<file path="config.mk">
export PLATFORM = ihp-sg13g2
export DESIGN_NAME = byte_lane_dly_seq
export DESIGN_NICKNAME = d
export VERILOG_FILES = /design/src/rtl/byte_lane_dly_seq.sv
export SDC_FILE = /design/constraint.sdc
export NUM_CORES = 1
export LEC_CHECK = 0
export ABC_AREA = 1
export BUFFER_PORTS_ARGS = -buffer_cell sg13g2_buf_2
export CAP_MARGIN = 20
export CORE_MARGIN = 24
export CORE_UTILIZATION = 60
export CTS_BUF_LIST = sg13g2_buf_4 sg13g2_buf_8
export DETAILED_ROUTE_END_ITERATION = 7
export PLACE_DENSITY = 0.8
export SLEW_MARGIN = 20
export SYNTH_ARGS = -nofsm -noshare
export SYNTH_HDL_FRONTEND = slang
export SYNTH_SLANG_ARGS = --single-unit
</file>
<file path="constraint.sdc">
create_clock -name clk_div -period 9.8 [get_ports clk_div]
set_input_delay 0.49 -clock clk_div [delete_from_list [all_inputs] [get_ports clk_div]]
set_output_delay 0.49 -clock clk_div [all_outputs]
set_load 0.1 [all_outputs]
</file>
<file path="src/rtl/byte_lane_dly_seq.sv">
// Shadow-register delay sequencer for DDR3 byte lanes: keeps every IODELAY value,
// sweeps them onto the shared load bus with per-lane strobes, then issues a broadcast set.
module byte_lane_dly_seq #(
  parameter int NUM_LANES  = 2,
  parameter bit DIRTY_ONLY = 1'b1,
  parameter int SET_GAP    = 2,
  localparam int LB        = (NUM_LANES > 1) ? $clog2(NUM_LANES) : 1
) (
  input  logic                 clk_div,
  input  logic                 rst,
  input  logic                 wr_en,
  input  logic [LB+4:0]        wr_addr,
  input  logic [7:0]           wr_data,
  input  logic [LB+4:0]        rd_addr,
  output logic [7:0]           rd_data,
  input  logic                 start,
  output logic                 busy,
  output logic                 done,
  output logic [7:0]           dly_data,
  output logic [4:0]           dly_addr,
  output logic [NUM_LANES-1:0] ld_delay,
  output logic                 set
);

  localparam int S  = 19 * NUM_LANES;
  localparam int SW = $clog2(S + 1);
  localparam logic [SW-1:0] SLOT_END   = SW'(S);
  localparam logic [SW-1:0] LANE_SLOTS = SW'(19);
  localparam logic [3:0]    GAP_LAST   = 4'(SET_GAP);

  typedef enum logic [2:0] {
    ST_IDLE = 3'd0,
    ST_SCAN = 3'd1,
    ST_GAP  = 3'd2,
    ST_SET  = 3'd3,
    ST_DONE = 3'd4
  } state_t;

  function automatic logic addr_ok(input logic [LB+4:0] a);
    logic [4:0] a5;
    a5 = a[4:0];
    return (int'(a[LB+4:5]) < NUM_LANES) &&
           ((a5 <= 5'd9) || ((a5 >= 5'd16) && (a5 <= 5'd24)));
  endfunction

  // Slots 0..9 map directly; input delays 16..24 pack into slots 10..18.
  function automatic logic [SW-1:0] slot_of(input logic [LB+4:0] a);
    logic [4:0] k;
    if (a[4:0] <= 5'd9) k = a[4:0];
    else                k = a[4:0] - 5'd6;
    return SW'(a[LB+4:5]) * LANE_SLOTS + SW'(k);
  endfunction

  logic [7:0]           shadow [S];
  logic [S-1:0]         dirty;
  state_t               state, state_n;
  logic [SW-1:0]        ptr, ptr_n;
  logic [LB-1:0]        lane_cnt, lane_n;
  logic [4:0]           k_cnt, k_n;
  logic [3:0]           gap_cnt, gap_n;
  logic                 busy_n, done_n, set_n, step, issue;
  logic [NUM_LANES-1:0] ld_n;
  logic [7:0]           dly_data_n;
  logic [4:0]           dly_addr_n, scan_addr;
  logic                 wr_hit, rd_hit;
  logic [SW-1:0]        wr_slot, rd_slot;

  assign wr_hit  = wr_en && addr_ok(wr_addr);
  assign wr_slot = slot_of(wr_addr);
  assign rd_hit  = addr_ok(rd_addr);
  assign rd_slot = slot_of(rd_addr);

  // Sweep sequencing: ptr/lane_cnt/k_cnt name the slot issued at the coming edge.
  always_comb begin
    state_n    = state;
    ptr_n      = ptr;
    lane_n     = lane_cnt;
    k_n        = k_cnt;
    gap_n      = gap_cnt;
    busy_n     = busy;
    done_n     = 1'b0;
    set_n      = 1'b0;
    ld_n       = '0;
    dly_data_n = dly_data;
    dly_addr_n = dly_addr;
    step       = 1'b0;
    issue      = 1'b0;
    if (k_cnt <= 5'd9) scan_addr = k_cnt;
    else               scan_addr = k_cnt + 5'd6;

    case (state)
      ST_IDLE, ST_DONE: begin
        if (start) begin
          state_n = ST_SCAN;
          busy_n  = 1'b1;
          step    = 1'b1;
        end else begin
          state_n = ST_IDLE;
        end
      end
      ST_SCAN: begin
        if (ptr == SLOT_END) begin
          state_n = ST_GAP;
          gap_n   = 4'd1;
          ptr_n   = '0;
          lane_n  = '0;
          k_n     = 5'd0;
        end else begin
          step = 1'b1;
        end
      end
      ST_GAP: begin
        if (gap_cnt == GAP_LAST) begin
          state_n = ST_SET;
          set_n   = 1'b1;
        end else begin
          gap_n = gap_cnt + 4'd1;
        end
      end
      ST_SET: begin
        state_n = ST_DONE;
        done_n  = 1'b1;
        busy_n  = 1'b0;
      end
      default: begin
        state_n = ST_IDLE;
        busy_n  = 1'b0;
      end
    endcase

    if (step) begin
      ptr_n = ptr + {{(SW-1){1'b0}}, 1'b1};
      if (k_cnt == 5'd18) begin
        k_n    = 5'd0;
        lane_n = lane_cnt + {{(LB-1){1'b0}}, 1'b1};
      end else begin
        k_n = k_cnt + 5'd1;
      end
      if (!DIRTY_ONLY || dirty[ptr]) begin
        issue      = 1'b1;
        dly_data_n = shadow[ptr];
        dly_addr_n = scan_addr;
        for (int i = 0; i < NUM_LANES; i++) begin
          ld_n[i] = (lane_cnt == LB'(i));
        end
      end else begin
        issue = 1'b0;
      end
    end else begin
      step = 1'b0;
    end
  end

  // FSM state and registered bus outputs.
  always_ff @(posedge clk_div or posedge rst) begin
    if (rst) begin
      state    <= ST_IDLE;
      ptr      <= '0;
      lane_cnt <= '0;
      k_cnt    <= 5'd0;
      gap_cnt  <= 4'd0;
      busy     <= 1'b0;
      done     <= 1'b0;
      set      <= 1'b0;
      ld_delay <= '0;
      dly_data <= 8'd0;
      dly_addr <= 5'd0;
    end else begin
      state    <= state_n;
      ptr      <= ptr_n;
      lane_cnt <= lane_n;
      k_cnt    <= k_n;
      gap_cnt  <= gap_n;
      busy     <= busy_n;
      done     <= done_n;
      set      <= set_n;
      ld_delay <= ld_n;
      dly_data <= dly_data_n;
      dly_addr <= dly_addr_n;
    end
  end

  // Shadow storage, dirty tracking and readback; a same-cycle host write re-marks the slot dirty.
  always_ff @(posedge clk_div or posedge rst) begin
    if (rst) begin
      for (int i = 0; i < S; i++) begin
        shadow[i] <= 8'd0;
      end
      dirty   <= '1;
      rd_data <= 8'd0;
    end else begin
      if (issue) begin
        dirty[ptr] <= 1'b0;
      end
      if (wr_hit) begin
        shadow[wr_slot] <= wr_data;
        dirty[wr_slot]  <= 1'b1;
      end
      rd_data <= rd_hit ? shadow[rd_slot] : 8'd0;
    end
  end

endmodule
</file>
<file path="ihp-sg13g2_excerpts/config.mk">
# Excerpt of ihp-sg13g2/config.mk
# A value set with ?= is a default, which the design's own settings replace.
export DONT_USE_CELLS += \
sg13g2_lgcp_1 \
sg13g2_sighold \
sg13g2_slgcp_1 \
sg13g2_dfrbp_2
export IO_PLACER_V ?= Metal2
export IO_PLACER_H ?= Metal3
export CORE_MARGIN ?= 17.5
export PLACE_DENSITY ?= 0.65
export MIN_ROUTING_LAYER    ?= Metal2
export MAX_ROUTING_LAYER    ?= Metal5
</file>
<file path="ihp-sg13g2_excerpts/tech.lef">
# Excerpt of ihp-sg13g2/lef/sg13g2_tech.lef
LAYER Metal1
  TYPE ROUTING ;
  DIRECTION HORIZONTAL ;
  PITCH 0.42 ;
  WIDTH 0.16 ;
END Metal1
LAYER Metal2
  TYPE ROUTING ;
  DIRECTION VERTICAL ;
  PITCH 0.48 ;
  WIDTH 0.20 ;
END Metal2
LAYER Metal3
  TYPE ROUTING ;
  DIRECTION HORIZONTAL ;
  PITCH 0.42 ;
  WIDTH 0.20 ;
END Metal3
LAYER Metal4
  TYPE ROUTING ;
  DIRECTION VERTICAL ;
  PITCH 0.48 ;
  WIDTH 0.20 ;
END Metal4
LAYER Metal5
  TYPE ROUTING ;
  DIRECTION HORIZONTAL ;
  PITCH 0.42 ;
  WIDTH 0.20 ;
END Metal5
# Excerpt of ihp-sg13g2/lef/sg13g2_stdcell.lef
SITE CoreSite
  CLASS CORE ;
  SIZE 0.48 BY 3.78 ;
END CoreSite
</file>
<file path="ihp-sg13g2_excerpts/setRC.tcl">
# Excerpt of ihp-sg13g2/setRC.tcl
# Resistance in kohm and capacitance in pF, per um of wire. Final timing uses extracted values instead.
set_layer_rc -layer Metal2 -resistance 2.53519E-03 -capacitance 1.69121E-04
set_layer_rc -layer Metal3 -resistance 1.54329E-03 -capacitance 1.82832E-04
set_layer_rc -layer Metal4 -resistance 6.31424E-04 -capacitance 1.66454E-04
set_layer_rc -layer Metal5 -resistance 6.84051E-04 -capacitance 8.57431E-05
set_wire_rc -signal -resistance 2.07259E-03 -capacitance 1.73072E-04
set_wire_rc -clock -resistance 2.48603E-03 -capacitance 1.44812E-04
</file>
<file path="ihp-sg13g2_excerpts/cells.lib">
/* Excerpt of the cell library that the flow read, with its values unchanged. Cells: for some kinds
   of gate, the type with the most total area after synthesis of the first run. Some cells of the
   worst setup path after synthesis of the first run are included. Some of that path's arcs have
   their delay table, in full. Further tables are examples, with their first few index points only.
   Other cells, attributes and tables are omitted. */
/* ihp-sg13g2/lib/sg13g2_stdcell_typ_1p20V_25C.lib */
library (sg13g2_stdcell_typ_1p20V_25C) {
  delay_model : table_lookup;
  capacitive_load_unit (1,pf);
  leakage_power_unit : "1pW";
  time_unit : "1ns";
  voltage_unit : "1V";
  nom_temperature : 25;
  nom_voltage : 1.2;
  operating_conditions (sg13g2_stdcell_typ_1p20V_25C) {
    process : 1;
    temperature : 25;
    voltage : 1.2;
  }
  lu_table_template (TIMING_DELAY_7x7ds1) {
    variable_1 : input_net_transition;
    variable_2 : total_output_net_capacitance;
  }
  power_lut_template (passive_POWER_7x1ds1) {
    variable_1 : input_transition_time;
  }
  cell (sg13g2_dfrbpq_1) {
    area : 48.9888;
    cell_leakage_power : 510.516;
    pin (Q) {
      direction : "output";
      function : "IQ";
      max_capacitance : 0.3;
    }
    pin (CLK) {
      direction : "input";
      capacitance : 0.00276968;
      internal_power () {
        rise_power (passive_POWER_7x1ds1) {
          index_1 ("0.0186, 0.0966");
          values ( \
            "0.0110468, 0.0106605" \
          );
        }
      }
    }
    pin (D) {
      direction : "input";
      capacitance : 0.00141962;
    }
    pin (RESET_B) {
      direction : "input";
      capacitance : 0.00508666;
    }
    ff (IQ,IQN) {
      clear : "RESET_B'";
      clocked_on : "CLK";
      next_state : "D";
    }
  }
  cell (sg13g2_nand2_1) {
    area : 7.2576;
    cell_leakage_power : 81.2456;
    pin (Y) {
      direction : "output";
      function : "!(A*B)";
      max_capacitance : 0.3;
    }
    pin (A) {
      direction : "input";
      capacitance : 0.00288593;
    }
    pin (B) {
      direction : "input";
      capacitance : 0.00297812;
    }
  }
  cell (sg13g2_nor2_2) {
    area : 10.8864;
    pin (Y) {
      direction : "output";
      function : "!(A+B)";
      max_capacitance : 0.3;
      timing () {
        related_pin : "B";
        timing_sense : negative_unate;
        timing_type : combinational;
        cell_fall (TIMING_DELAY_7x7ds1) {
          index_1 ("0.0186, 0.0966, 0.174, 0.3294, 0.6408, 1.263, 2.5074");
          index_2 ("0.001, 0.0234, 0.039, 0.0648, 0.108, 0.18, 0.3");
          values ( \
            "0.0197571, 0.0476104, 0.0650549, 0.0937577, 0.141823, 0.221673, 0.354802", \
            "0.0386333, 0.0870498, 0.10944, 0.141944, 0.191559, 0.271936, 0.405015", \
            "0.0485818, 0.112864, 0.141504, 0.180362, 0.23623, 0.320312, 0.454285", \
            "0.060578, 0.150354, 0.188545, 0.239802, 0.308881, 0.40617, 0.549165", \
            "0.0757694, 0.202549, 0.257308, 0.327136, 0.420615, 0.5438, 0.714947", \
            "0.0931214, 0.270547, 0.349765, 0.451501, 0.580804, 0.751288, 0.973879", \
            "0.108972, 0.352664, 0.46555, 0.612956, 0.803258, 1.04346, 1.35258" \
          );
        }
      }
    }
    pin (A) {
      direction : "input";
      capacitance : 0.00580332;
    }
    pin (B) {
      direction : "input";
      capacitance : 0.00560432;
    }
  }
  cell (sg13g2_o21ai_1) {
    area : 9.072;
    cell_leakage_power : 126.64;
    pin (Y) {
      direction : "output";
      function : "!((A1+A2)*B1)";
      max_capacitance : 0.3;
      timing () {
        related_pin : "A2";
        timing_sense : negative_unate;
        timing_type : combinational;
        cell_rise (TIMING_DELAY_7x7ds1) {
          index_1 ("0.0186, 0.0966, 0.174, 0.3294, 0.6408, 1.263, 2.5074");
          index_2 ("0.001, 0.0234, 0.039, 0.0648, 0.108, 0.18, 0.3");
          values ( \
            "0.0584838, 0.216364, 0.323736, 0.501108, 0.797254, 1.29094, 2.11355", \
            "0.0878974, 0.251992, 0.359716, 0.537206, 0.834034, 1.32767, 2.1505", \
            "0.108542, 0.286795, 0.394957, 0.572486, 0.869307, 1.3633, 2.186", \
            "0.138326, 0.351492, 0.466028, 0.646014, 0.942668, 1.43697, 2.25916", \
            "0.182284, 0.454787, 0.590403, 0.787454, 1.09313, 1.58775, 2.4096", \
            "0.246029, 0.602823, 0.773941, 1.01491, 1.36082, 1.8818, 2.7062", \
            "0.341258, 0.812032, 1.03885, 1.34698, 1.78162, 2.39048, 3.28783" \
          );
        }
      }
    }
    pin (A1) {
      direction : "input";
      capacitance : 0.00337155;
    }
    pin (A2) {
      direction : "input";
      capacitance : 0.0033406;
    }
    pin (B1) {
      direction : "input";
      capacitance : 0.00320963;
    }
  }
}
</file>
---- Cells and area after synthesis of the first run, for the excerpt's cell types ----
cells by type
  library cell                   number  area (µm²)
  dfrbpq_1                       387     18958.7
  nand2_1                        511     3708.6
  o21ai_1                        358     3247.8
  nor2_2                         26      283.0
  types not in the excerpt (30)  1364    13381.5
  all cells                      2646    39579.6

---- Slew, load and delay along the worst setup path after synthesis of the first run ----
No wires, ideal clock.
launch
  path kind ............................... input to register
  input arrival ........................... 0.4900 ns
arcs
  library cell  pins     edges         slew at the input (ns)  load capacitance (pF)  cell delay (ns)
  inv_2         A -> Y   rise -> fall  0.0000                  0.0060                 0.0184
  a21oi_2       A2 -> Y  fall -> rise  0.0123                  0.0115                 0.0796
  nor2_2        B -> Y   rise -> fall  0.0726                  0.0083                 0.0466
  nand2_2       A -> Y   fall -> rise  0.0306                  0.0025                 0.0256
  and2_2        A -> X   rise -> rise  0.0178                  0.0087                 0.0948
  buf_8         A -> X   rise -> rise  0.0385                  0.0196                 0.0728
  inv_4         A -> Y   rise -> fall  0.0242                  0.0059                 0.0204
  a21oi_2       A1 -> Y  fall -> rise  0.0120                  0.0109                 0.0700
  inv_1         A -> Y   rise -> fall  0.0742                  0.0032                 0.0408
  o21ai_1       A2 -> Y  fall -> rise  0.0270                  0.0087                 0.1160
  nand2_2       A -> Y   rise -> fall  0.1224                  0.0085                 0.0738
  nor2_1        B -> Y   fall -> rise  0.0551                  0.0039                 0.0638
  buf_4         A -> X   rise -> rise  0.0573                  0.0274                 0.1133
  inv_1         A -> Y   rise -> fall  0.0455                  0.0230                 0.0868
  nor2_2        A -> Y   fall -> rise  0.0787                  0.0087                 0.0823
  buf_8         A -> X   rise -> rise  0.0645                  0.0383                 0.0929
  buf_16        A -> X   rise -> rise  0.0343                  0.0365                 0.0706
  nor2_2        B -> Y   rise -> fall  0.0238                  0.0055                 0.0269
  a21oi_2       B1 -> Y  fall -> rise  0.0276                  0.0014                 0.0444
at the end point
  arrival ................................. 1.7299 ns
  data required time ...................... 9.6788 ns
  setup slack ............................. 7.9489 ns

==> results of run 1 <==
==> kinds of logic (layout without fill, tap and decap cells) <==
group	Yosys count	in the layout	share of synthesized area
flip-flops	387	387	0.479
buffers and inverters	444	651	0.113
XOR/XNOR	11	11	0.00403
AO/OA/AOI/OAI	827	827	0.202
multiplexers	17	17	0.00779
AND/OR/NAND/NOR	960	960	0.194
==> flip-flops by register name, summed over array words and instances, names as in the netlist <==
name      cells
gap_cnt       4
set           1
k_cnt         5
dirty        38
done          1
shadow      304
ld_delay      2
dly_data      8
rd_data       8
busy          1
dly_addr      5
state         3
lane_cnt      1
ptr           6
==> power groups by stage <==
stage / logic [mW] / registers [mW] / clock network, mW
floorplan: 0.599 / 3.11 / 0
global route: 1.01 / 3.06 / 0.947
CTS: 0.902 / 3.02 / 0.889
global placement: 0.863 / 3.02 / 0
finish: 0.924 / 3.03 / 0.897
detailed placement: 0.897 / 3.04 / 0
==> critical path, cell delays in order (launching register included) <==
cell	delay, ns
sg13g2_dfrbpq_1	0.34
sg13g2_inv_2	0.11
sg13g2_nand2_1	0.12
sg13g2_nor2_1	0.32
sg13g2_buf_1	0.29
sg13g2_buf_1	0.26
sg13g2_a22oi_1	0.11
sg13g2_nand4_1	0.09
sg13g2_a22oi_1	0.09
sg13g2_nand3_1	0.10
sg13g2_nand2_2	0.15
sg13g2_inv_2	0.09
sg13g2_buf_1	0.16
sg13g2_buf_1	0.17
sg13g2_buf_1	0.24
sg13g2_nand3_1	0.12
sg13g2_a21oi_1	0.11
==> metrics by stage <==
| stage | worst slack (ns) | power, mW | cells |
|---|---|---|---|
| 6_report | 6.79 | 4.85 | 2853 |
| 5_1_grt | 6.70 | 5.01 | 2853 |
| 4_1_cts | 6.92 | 4.81 | 2853 |
| 3_5_place_dp | 6.79 | 3.93 | 2786 |
| 3_3_place_gp | 6.93 | 3.89 | 2786 |
| 2_1_floorplan | 2.59 | 3.70 | 2646 |
==> cell usage after synthesis (26+ instances only) <==
cell,number,area (um^2)
sg13g2_inv_1,178,969
sg13g2_nand2_1,511,3710
sg13g2_a22oi_1,184,2000
sg13g2_dfrbpq_1,387,19000
sg13g2_nor2_2,26,283
sg13g2_nand3_1,167,1520
sg13g2_o21ai_1,358,3250
sg13g2_buf_4,44,639
sg13g2_buf_2,59,535
sg13g2_a21oi_1,247,2240
sg13g2_nor2_1,143,1040
sg13g2_nor3_1,26,236
sg13g2_buf_8,42,991
sg13g2_buf_1,96,697
==> layer usage <==
metal | global-route usage | vias up | share of wire
Metal5 | 0.00107 | - | 0.0089
Metal4 | 0.0140 | 85 | 0.10
Metal3 | 0.216 | 1401 | 0.46
Metal2 | 0.299 | 9737 | 0.43
Metal1 | - | 9667 | -
==> worst max path at each step <==
stage,from,end,slack [ns],cells past startpoint
2_1_floorplan,rst,busy,2.59,1
3_3_place_gp,rd_addr[1],rd_data[6],6.93,21
3_5_place_dp,rd_addr[1],rd_data[6],6.79,21
4_1_cts,ptr[2],dirty[19],6.92,16
5_1_grt,ptr[2],dirty[19],6.70,16
6_report,ptr[2],dirty[19],6.79,16
==> cell type report <==
type / count / area share
Clock buffer: 65 / 0.0377
Clock inverter: 2 / 0.000401
Sequential cell: 387 / 0.466
Timing Repair Buffer: 393 / 0.0723
Multi-Input combinational cell: 1815 / 0.397
Inverter: 191 / 0.0265
==> Implementation_results.wiki, run 1 <==
{| class="wikitable"
! Metric !! Value
|-
| Achievable Freq || 333 MHz
|-
| Category of the most critical setup path || flip-flop to flip-flop
|-
| Reg-to-Reg Start || ptr[2]
|-
| Iter 0 DRT Violations || 2,007
|-
| Die span in y || 305 um
|-
| Number of H-tree levels || 3
|-
| Clock Tree Buf Depth || 3
|-
| Core ar. || 0.0650 mm^2
|-
| Count of inserted tapcells || 0
|-
| Worst flop-to-flop path endpoint || dirty[19]
|-
| Port-buffer cells || 49
|-
| End of the worst hold path || ld_delay[0]
|-
| Die Footprint || 0.0929 mm^2
|-
| Count of state elements after synthesis || 387
|-
| Hold_sp || lane_cnt
|-
| Max_cap viols || 0
|-
| Run status || completed
|-
| Number of placed I/O pins || 50
|-
| Cts bufs inserted || 58
|-
| Worst setup EP type || flip-flop
|-
| Per-cell via count in the routed design || 7.32
|-
| Routed wire length || 95,500 um
|-
| Critical Path AT || 3.19 ns
|-
| Average detailed-routed wire length per instance || 33.5 um
|-
| Sequential area share after synthesis || 0.479
|-
| Part of the total power dissipated in the clock network || 0.185
|-
| Total of warnings raised by yosys || 1
|-
| Total number of vias || 20,900
|-
| Sequential group share of total power || 0.624
|-
| Antenna Violating Nets Remaining || 0
|-
| Nets@finish || 2,870
|-
| Crit path max fanout || 8
|-
| Reported leakage power || 1740 nW
|-
| Hold-fix buffers, CTS || 0
|-
| Crit path time final || 3.01 ns
|-
| Internal power component || 3.60 mW
|-
| Worst path required time || 9.98 ns
|-
| GRT Total Usage || 0.130
|-
| Post-route core utilization || 0.625
|-
| Post_cts resized || 0
|-
| Detailed Place HPWL || 74,100 um
|-
| Antenna diode count || 0
|-
| Combined area of all synthesized cells || 0.0396 mm^2
|-
| Fraction of layout instances using a drive strength above 1 || 0.0638
|-
| Multi-input logic area || 0.0161 mm^2
|-
| Worst hold path class || flip-flop to flip-flop
|-
| Switching fraction of total power || 0.257
|-
| Worst Skew || 0.0154 ns
|-
| Flip-flop and latch area || 0.0190 mm^2
|-
| Post-CTS setup buffer count || 0
|-
| WL Metal4 || 9610 um
|-
| TritonCTS clock tree || built
|-
| Sort of element at the start of the critical path || flip-flop
|-
| Hold path depth || 1
|-
| Placed cell areas || 0.0391 mm^2
|-
| Clock tree sinks || 387
|-
| Max-slew violation count || 0
|-
| Number of antenna violations at the first check in global routing || 0
|-
| Number of global-route vias before repair || 19,400
|-
| Final Setup Violations || 0
|-
| Maximum number of pins on one net before global-route repair || 9
|-
| Library cell used as clock root buffer || sg13g2_buf_8
|-
| Clk slew on worst S/H paths || 0.03 ns
|-
| Hold WS || 0.285 ns
|-
| Net count after synthesis || 2,670
|-
| Post-Route Setup TNS || 0 ns
|-
| Post-Layout Inst Area || 0.0407 mm^2
|-
| Pins over their fanout limit || 0
|-
| Final global-route overflow total || 0
|-
| Unrepaired setup endpoints after global routing || false
|-
| Dominant register cell in the synthesized netlist || sg13g2_dfrbpq_1
|-
| Power density of the placed cells || 119 mW/mm^2
|-
| Average cell area after synthesis || 15.0 um^2
|-
| Peak VDD IR || 4.91 mV
|-
| Synthesized instance count || 2,646
|-
| Number of distinct library cells after synthesis || 34
|-
| Tightest slew margin relative to the limit || 0.583
|-
| Number of hold-slack violations in the final timing report || 0
|-
| Number of cell instances on the worst register-to-register path || 16
|-
| Slack of the worst reg-to-reg path || 6.79 ns
|-
| Worst-skew pair later-pin latency || 0.32 ns
|-
| DIE WIDTH || 305 um
|-
| Highest-count cells in the layout ignoring fill and taps || sg13g2_nand2_1, sg13g2_dfrbpq_1, sg13g2_o21ai_1
|-
| Wire length of the first global-routing pass || 142,000 um
|-
| Most frequent standard cell in the layout excluding fill and tap cells || sg13g2_nand2_1
|-
| Fill cells || 3,289
|-
| Number of detailed-route iterations in the first pass || 5
|-
| Wire length the detailed router placed on Metal2 || 40,900 um
|-
| Switching Power || 1.24 mW
|-
| Combinational fraction of design power || 0.191
|-
| Number of design rule violations left after detail routing || 0
|-
| Metal3 layer wire length in the routed design || 44,100 um
|-
| Worst-margin pin slew || 1.05 ns
|-
| Share of the clock period used by the worst path || 0.307
|-
| Initial core utilization || 0.609
|-
| RePlAce Congestion || 0.566
|-
| Row cnt || 67
|-
| Area growth from synthesis to final layout || 2.74%
|}
No activity file was read; power rests on OpenSTA's default activity.
==> run 2, diff against run 1 <==
- ABC_AREA: 1 -> 0
- PLACE_DENSITY: 0.8 -> 0.79
- clock period: 9.8 -> 3 ns (I/O delays scaled with it)
==> Implementation_results.wiki, run 2 <==
{| class="wikitable"
! Metric !! Value
|-
| Number of global-route vias before repair || 16,800 (-14%)
|-
| Run status || completed
|-
| Average detailed-routed wire length per instance || 42.3 um (+26%)
|-
| Switching fraction of total power || 0.267 (+0.0100)
|-
| Synthesized instance count || 1,949 (-26%)
|-
| Number of distinct library cells after synthesis || 38 (+12%)
|-
| Antenna diode count || 0 (unchanged)
|-
| Hold_sp || wr_data[7]
|-
| Worst-skew pair later-pin latency || 0.31 ns (about the same)
|-
| Most frequent standard cell in the layout excluding fill and tap cells || sg13g2_dfrbpq_1
|-
| Fraction of layout instances using a drive strength above 1 || 0.0730 (+0.00923)
|-
| Port-buffer cells || 49 (unchanged)
|-
| Category of the most critical setup path || flip-flop to flip-flop
|-
| CP endpoint || dly_data[3]
|-
| Largest reg by FF count || shadow
|-
| RePlAce Congestion || 0.524 (-7.4%)
|-
| Worst setup EP type || flip-flop
|-
| Die span in y || 309 um (+1.4%)
|-
| Average cell area after synthesis || 21.0 um^2 (+40%)
|-
| Max-slew violation count || 0 (unchanged)
|-
| Crit path time final || 2.52 ns (-0.489 ns)
|-
| Non-filler instance count after layout || 2,109 (-26%)
|-
| Clock Tree Buf Depth || 3 (unchanged)
|-
| Count of state elements after synthesis || 387 (unchanged)
|-
| Part of the total power dissipated in the clock network || 0.168 (-0.017)
|-
| Routed wire length || 89,200 um (-6.5%)
|-
| Final Setup Violations || 0 (unchanged)
|-
| Worst-margin pin slew || 0.687 ns (-0.359 ns)
|-
| Hold-fix buffers, CTS || 0 (unchanged)
|-
| Cts bufs inserted || 58 (unchanged)
|-
| Basic-gate share of the synthesized area counting and, or, nand and nor cells || 0.0917 (-0.102)
|-
| Number of hold-slack violations in the final timing report || 0 (unchanged)
|-
| Initial core utilization || 0.610 (+0.00179)
|-
| Post-synthesis share of cell area spent on xor and xnor gates || 0.00497 (+0.000935)
|-
| Post-CTS setup buffer count || 0 (unchanged)
|-
| Share of the clock period used by the worst path || 0.839 (+0.532)
|-
| Reported leakage power || 1830 nW (+5.2%)
|-
| Row cnt || 68 (+1.5%)
|-
| Detailed Place HPWL || 68,700 um (-7.2%)
|-
| Achievable Freq || 397 MHz (+19%)
|-
| Count of inserted tapcells || 0 (unchanged)
|-
| Max_cap viols || 0 (unchanged)
|-
| Critical Path AT || 2.68 ns (-0.51 ns)
|-
| Core ar. || 0.0670 mm^2 (+3.0%)
|-
| Nets@finish || 2,126 (-26%)
|-
| Combined area of all synthesized cells || 0.0409 mm^2 (+3.3%)
|-
| Pins over their fanout limit || 0 (unchanged)
|-
| Dominant cell by count in the synthesized netlist || sg13g2_dfrbpq_1
|-
| Tightest slew margin relative to the limit || 0.726 (+0.143)
|-
| Clock tree sinks || 387 (unchanged)
|-
| Top cells by area, synth || sg13g2_dfrbpq_1, sg13g2_mux2_1, sg13g2_mux4_1
|-
| Worst Skew || 0.0105 ns (-0.00493 ns)
|-
| Post-synth top area share || 0.464 (-0.0154)
|-
| Post_cts resized || 0 (unchanged)
|-
| Number of antenna violations at the first check in global routing || 0 (unchanged)
|-
| Post-synth top area cell || sg13g2_dfrbpq_1
|-
| TritonCTS clock tree || built
|-
| Combinational fraction of design power || 0.299 (+0.108)
|-
| Worst flop-to-flop path endpoint || dly_data[3]
|-
| Peak VDD IR || 6.12 mV (+25%)
|-
| Crit path max fanout || 8 (unchanged)
|-
| Per-cell via count in the routed design || 8.05 (+10%)
|-
| Net count after synthesis || 1,973 (-26%)
|-
| Sort of element at the start of the critical path || flip-flop
|-
| Number of design rule violations left after detail routing || 0 (unchanged)
|-
| Combinational family with the most area after synthesis || multiplexers
|-
| Reg-to-Reg Start || ptr[1]
|-
| Cell types with the highest counts after synthesis || sg13g2_dfrbpq_1, sg13g2_mux2_1, sg13g2_mux4_1
|-
| Maximum number of pins on one net before global-route repair || 9 (unchanged)
|-
| Biggest regs || shadow (304), dirty (38)
|-
| Antenna Violating Nets Remaining || 0 (unchanged)
|-
| Worst hold path class || input port to flip-flop
|-
| Mux share of post-synthesis cell area || 0.278 (+0.270)
|-
| Startpoint of the most critical setup path || ptr[1]
|-
| Switching Power || 4.63 mW (+270%)
|-
| Total number of vias || 17,000 (-19%)
|-
| Number of cell instances on the worst register-to-register path || 10 (-6)
|-
| Highest-count cells in the layout ignoring fill and taps || sg13g2_dfrbpq_1, sg13g2_mux2_1, sg13g2_buf_1
|-
| Final global-route overflow total || 0 (unchanged)
|-
| Power density of the placed cells || 413 mW/mm^2 (+250%)
|-
| DIE WIDTH || 309 um (+1.4%)
|-
| Iter 0 DRT Violations || 1,539 (-23%)
|-
| Number of H-tree levels || 3 (unchanged)
|-
| Number of detailed-route iterations in the first pass || 5 (unchanged)
|-
| Clk slew on worst S/H paths || 0.03 ns (about the same)
|-
| Dominant register cell in the synthesized netlist || sg13g2_dfrbpq_1
|-
| Unrepaired setup endpoints after global routing || false
|-
| Die Footprint || 0.0955 mm^2 (+2.8%)
|-
| Post-Route Setup TNS || 0 ns (unchanged)
|-
| Internal power component || 12.7 mW (+250%)
|-
| GRT Total Usage || 0.120 (-0.0102)
|-
| Sequential area share after synthesis || 0.464 (-0.0154)
|-
| Flip-flop count of the largest register after layout || 304 (unchanged)
|-
| Area growth from synthesis to final layout || 2.95%
|-
| Cell total after placement || 2,042 (-27%)
|-
| Worst path required time || 3.16 ns (-6.82 ns)
|-
| Number of placed I/O pins || 50 (unchanged)
|-
| Total of warnings raised by yosys || 1 (unchanged)
|-
| Library cell used as clock root buffer || sg13g2_buf_8
|-
| Synthesized-area fraction occupied by ao, oa, aoi and oai cells || 0.0814 (-0.121)
|-
| Sequential group share of total power || 0.532 (-0.092)
|-
| Wire length of the first global-routing pass || 132,000 um (-6.9%)
|-
| Slack of the worst reg-to-reg path || 0.48 ns (-6.31 ns)
|}
==> run 2: kinds of logic (layout without fill, tap and decap cells) <==
| kind of cell | Yosys count | after routing |
|---|---|---|
| simple gates | 430 | 430 |
| compound gates | 328 | 328 |
| mux | 493 | 493 |
| buf+inv | 297 | 457 |
| xor+xnor | 14 | 14 |
| flops | 387 | 387 |
==> run 2: metal layers <==
layer	GRT usage	vias to the layer above	routed length [um]	share of wire
Metal2	0.293	8298	42800	0.48
Metal1	-	7786	-	-
Metal5	0	-	178	0.0020
Metal4	0.00908	29	6940	0.078
Metal3	0.189	867	39300	0.44
==> run 2: critical path, cell delays in order (launching register included) <==
cell             delay [ns]
sg13g2_dfrbpq_1        0.34
sg13g2_buf_2           0.19
sg13g2_buf_1           0.28
sg13g2_buf_1           0.26
sg13g2_buf_1           0.29
sg13g2_mux4_1          0.19
sg13g2_mux2_1          0.15
sg13g2_a22oi_1         0.17
sg13g2_o21ai_1         0.12
sg13g2_a221oi_1        0.20
sg13g2_a21oi_1         0.17
==> run 2: power groups by stage <==
stage / combinational [mW] / clock (mW) / sequential, mW
after floorplan: 3.99 / 0 / 9.36
final: 5.20 / 2.92 / 9.25
after global placement: 4.99 / 0 / 9.25
after global routing: 5.47 / 3.07 / 9.33
after CTS: 5.11 / 2.88 / 9.23
after detailed placement: 5.08 / 0 / 9.29
==> run 2: worst min-delay path by stage <==
| stage | end | slack [ns] | cells after the start |
|---|---|---|---|
| finish | shadow[39] | 0.07 | 2 |
| global route | shadow[17] | 0.04 | 2 |
| global placement | ld_delay[0] | 0.26 | 1 |
| CTS | busy | 0.04 | 3 |
| detailed placement | ld_delay[0] | 0.27 | 1 |
| floorplan | ld_delay[0] | 0.25 | 1 |
==> run 2: area by class of cell <==
class	count	area, um^2
Clock buffer	65	1530
Multi-Input combinational cell	1265	18700
Timing Repair Buffer	341	2630
Sequential cell	387	19000
Inverter	49	298
Fill cell	3085	24900
Clock inverter	2	16.3
==> run 2: per-stage QoR <==
stage	power (mW)	util	instance area, um^2	hold WS, ns	setup slack, ns
after CTS	17.2	0.628	42100	0.0405	0.572
final	17.4	0.628	42100	0.0686	0.483
after global routing	17.9	0.628	42100	0.0408	0.412
after floorplan	13.4	-	40900	0.252	0.969
after detailed placement	14.4	0.605	40600	0.272	0.506
after global placement	14.2	0.605	40600	0.264	0.565
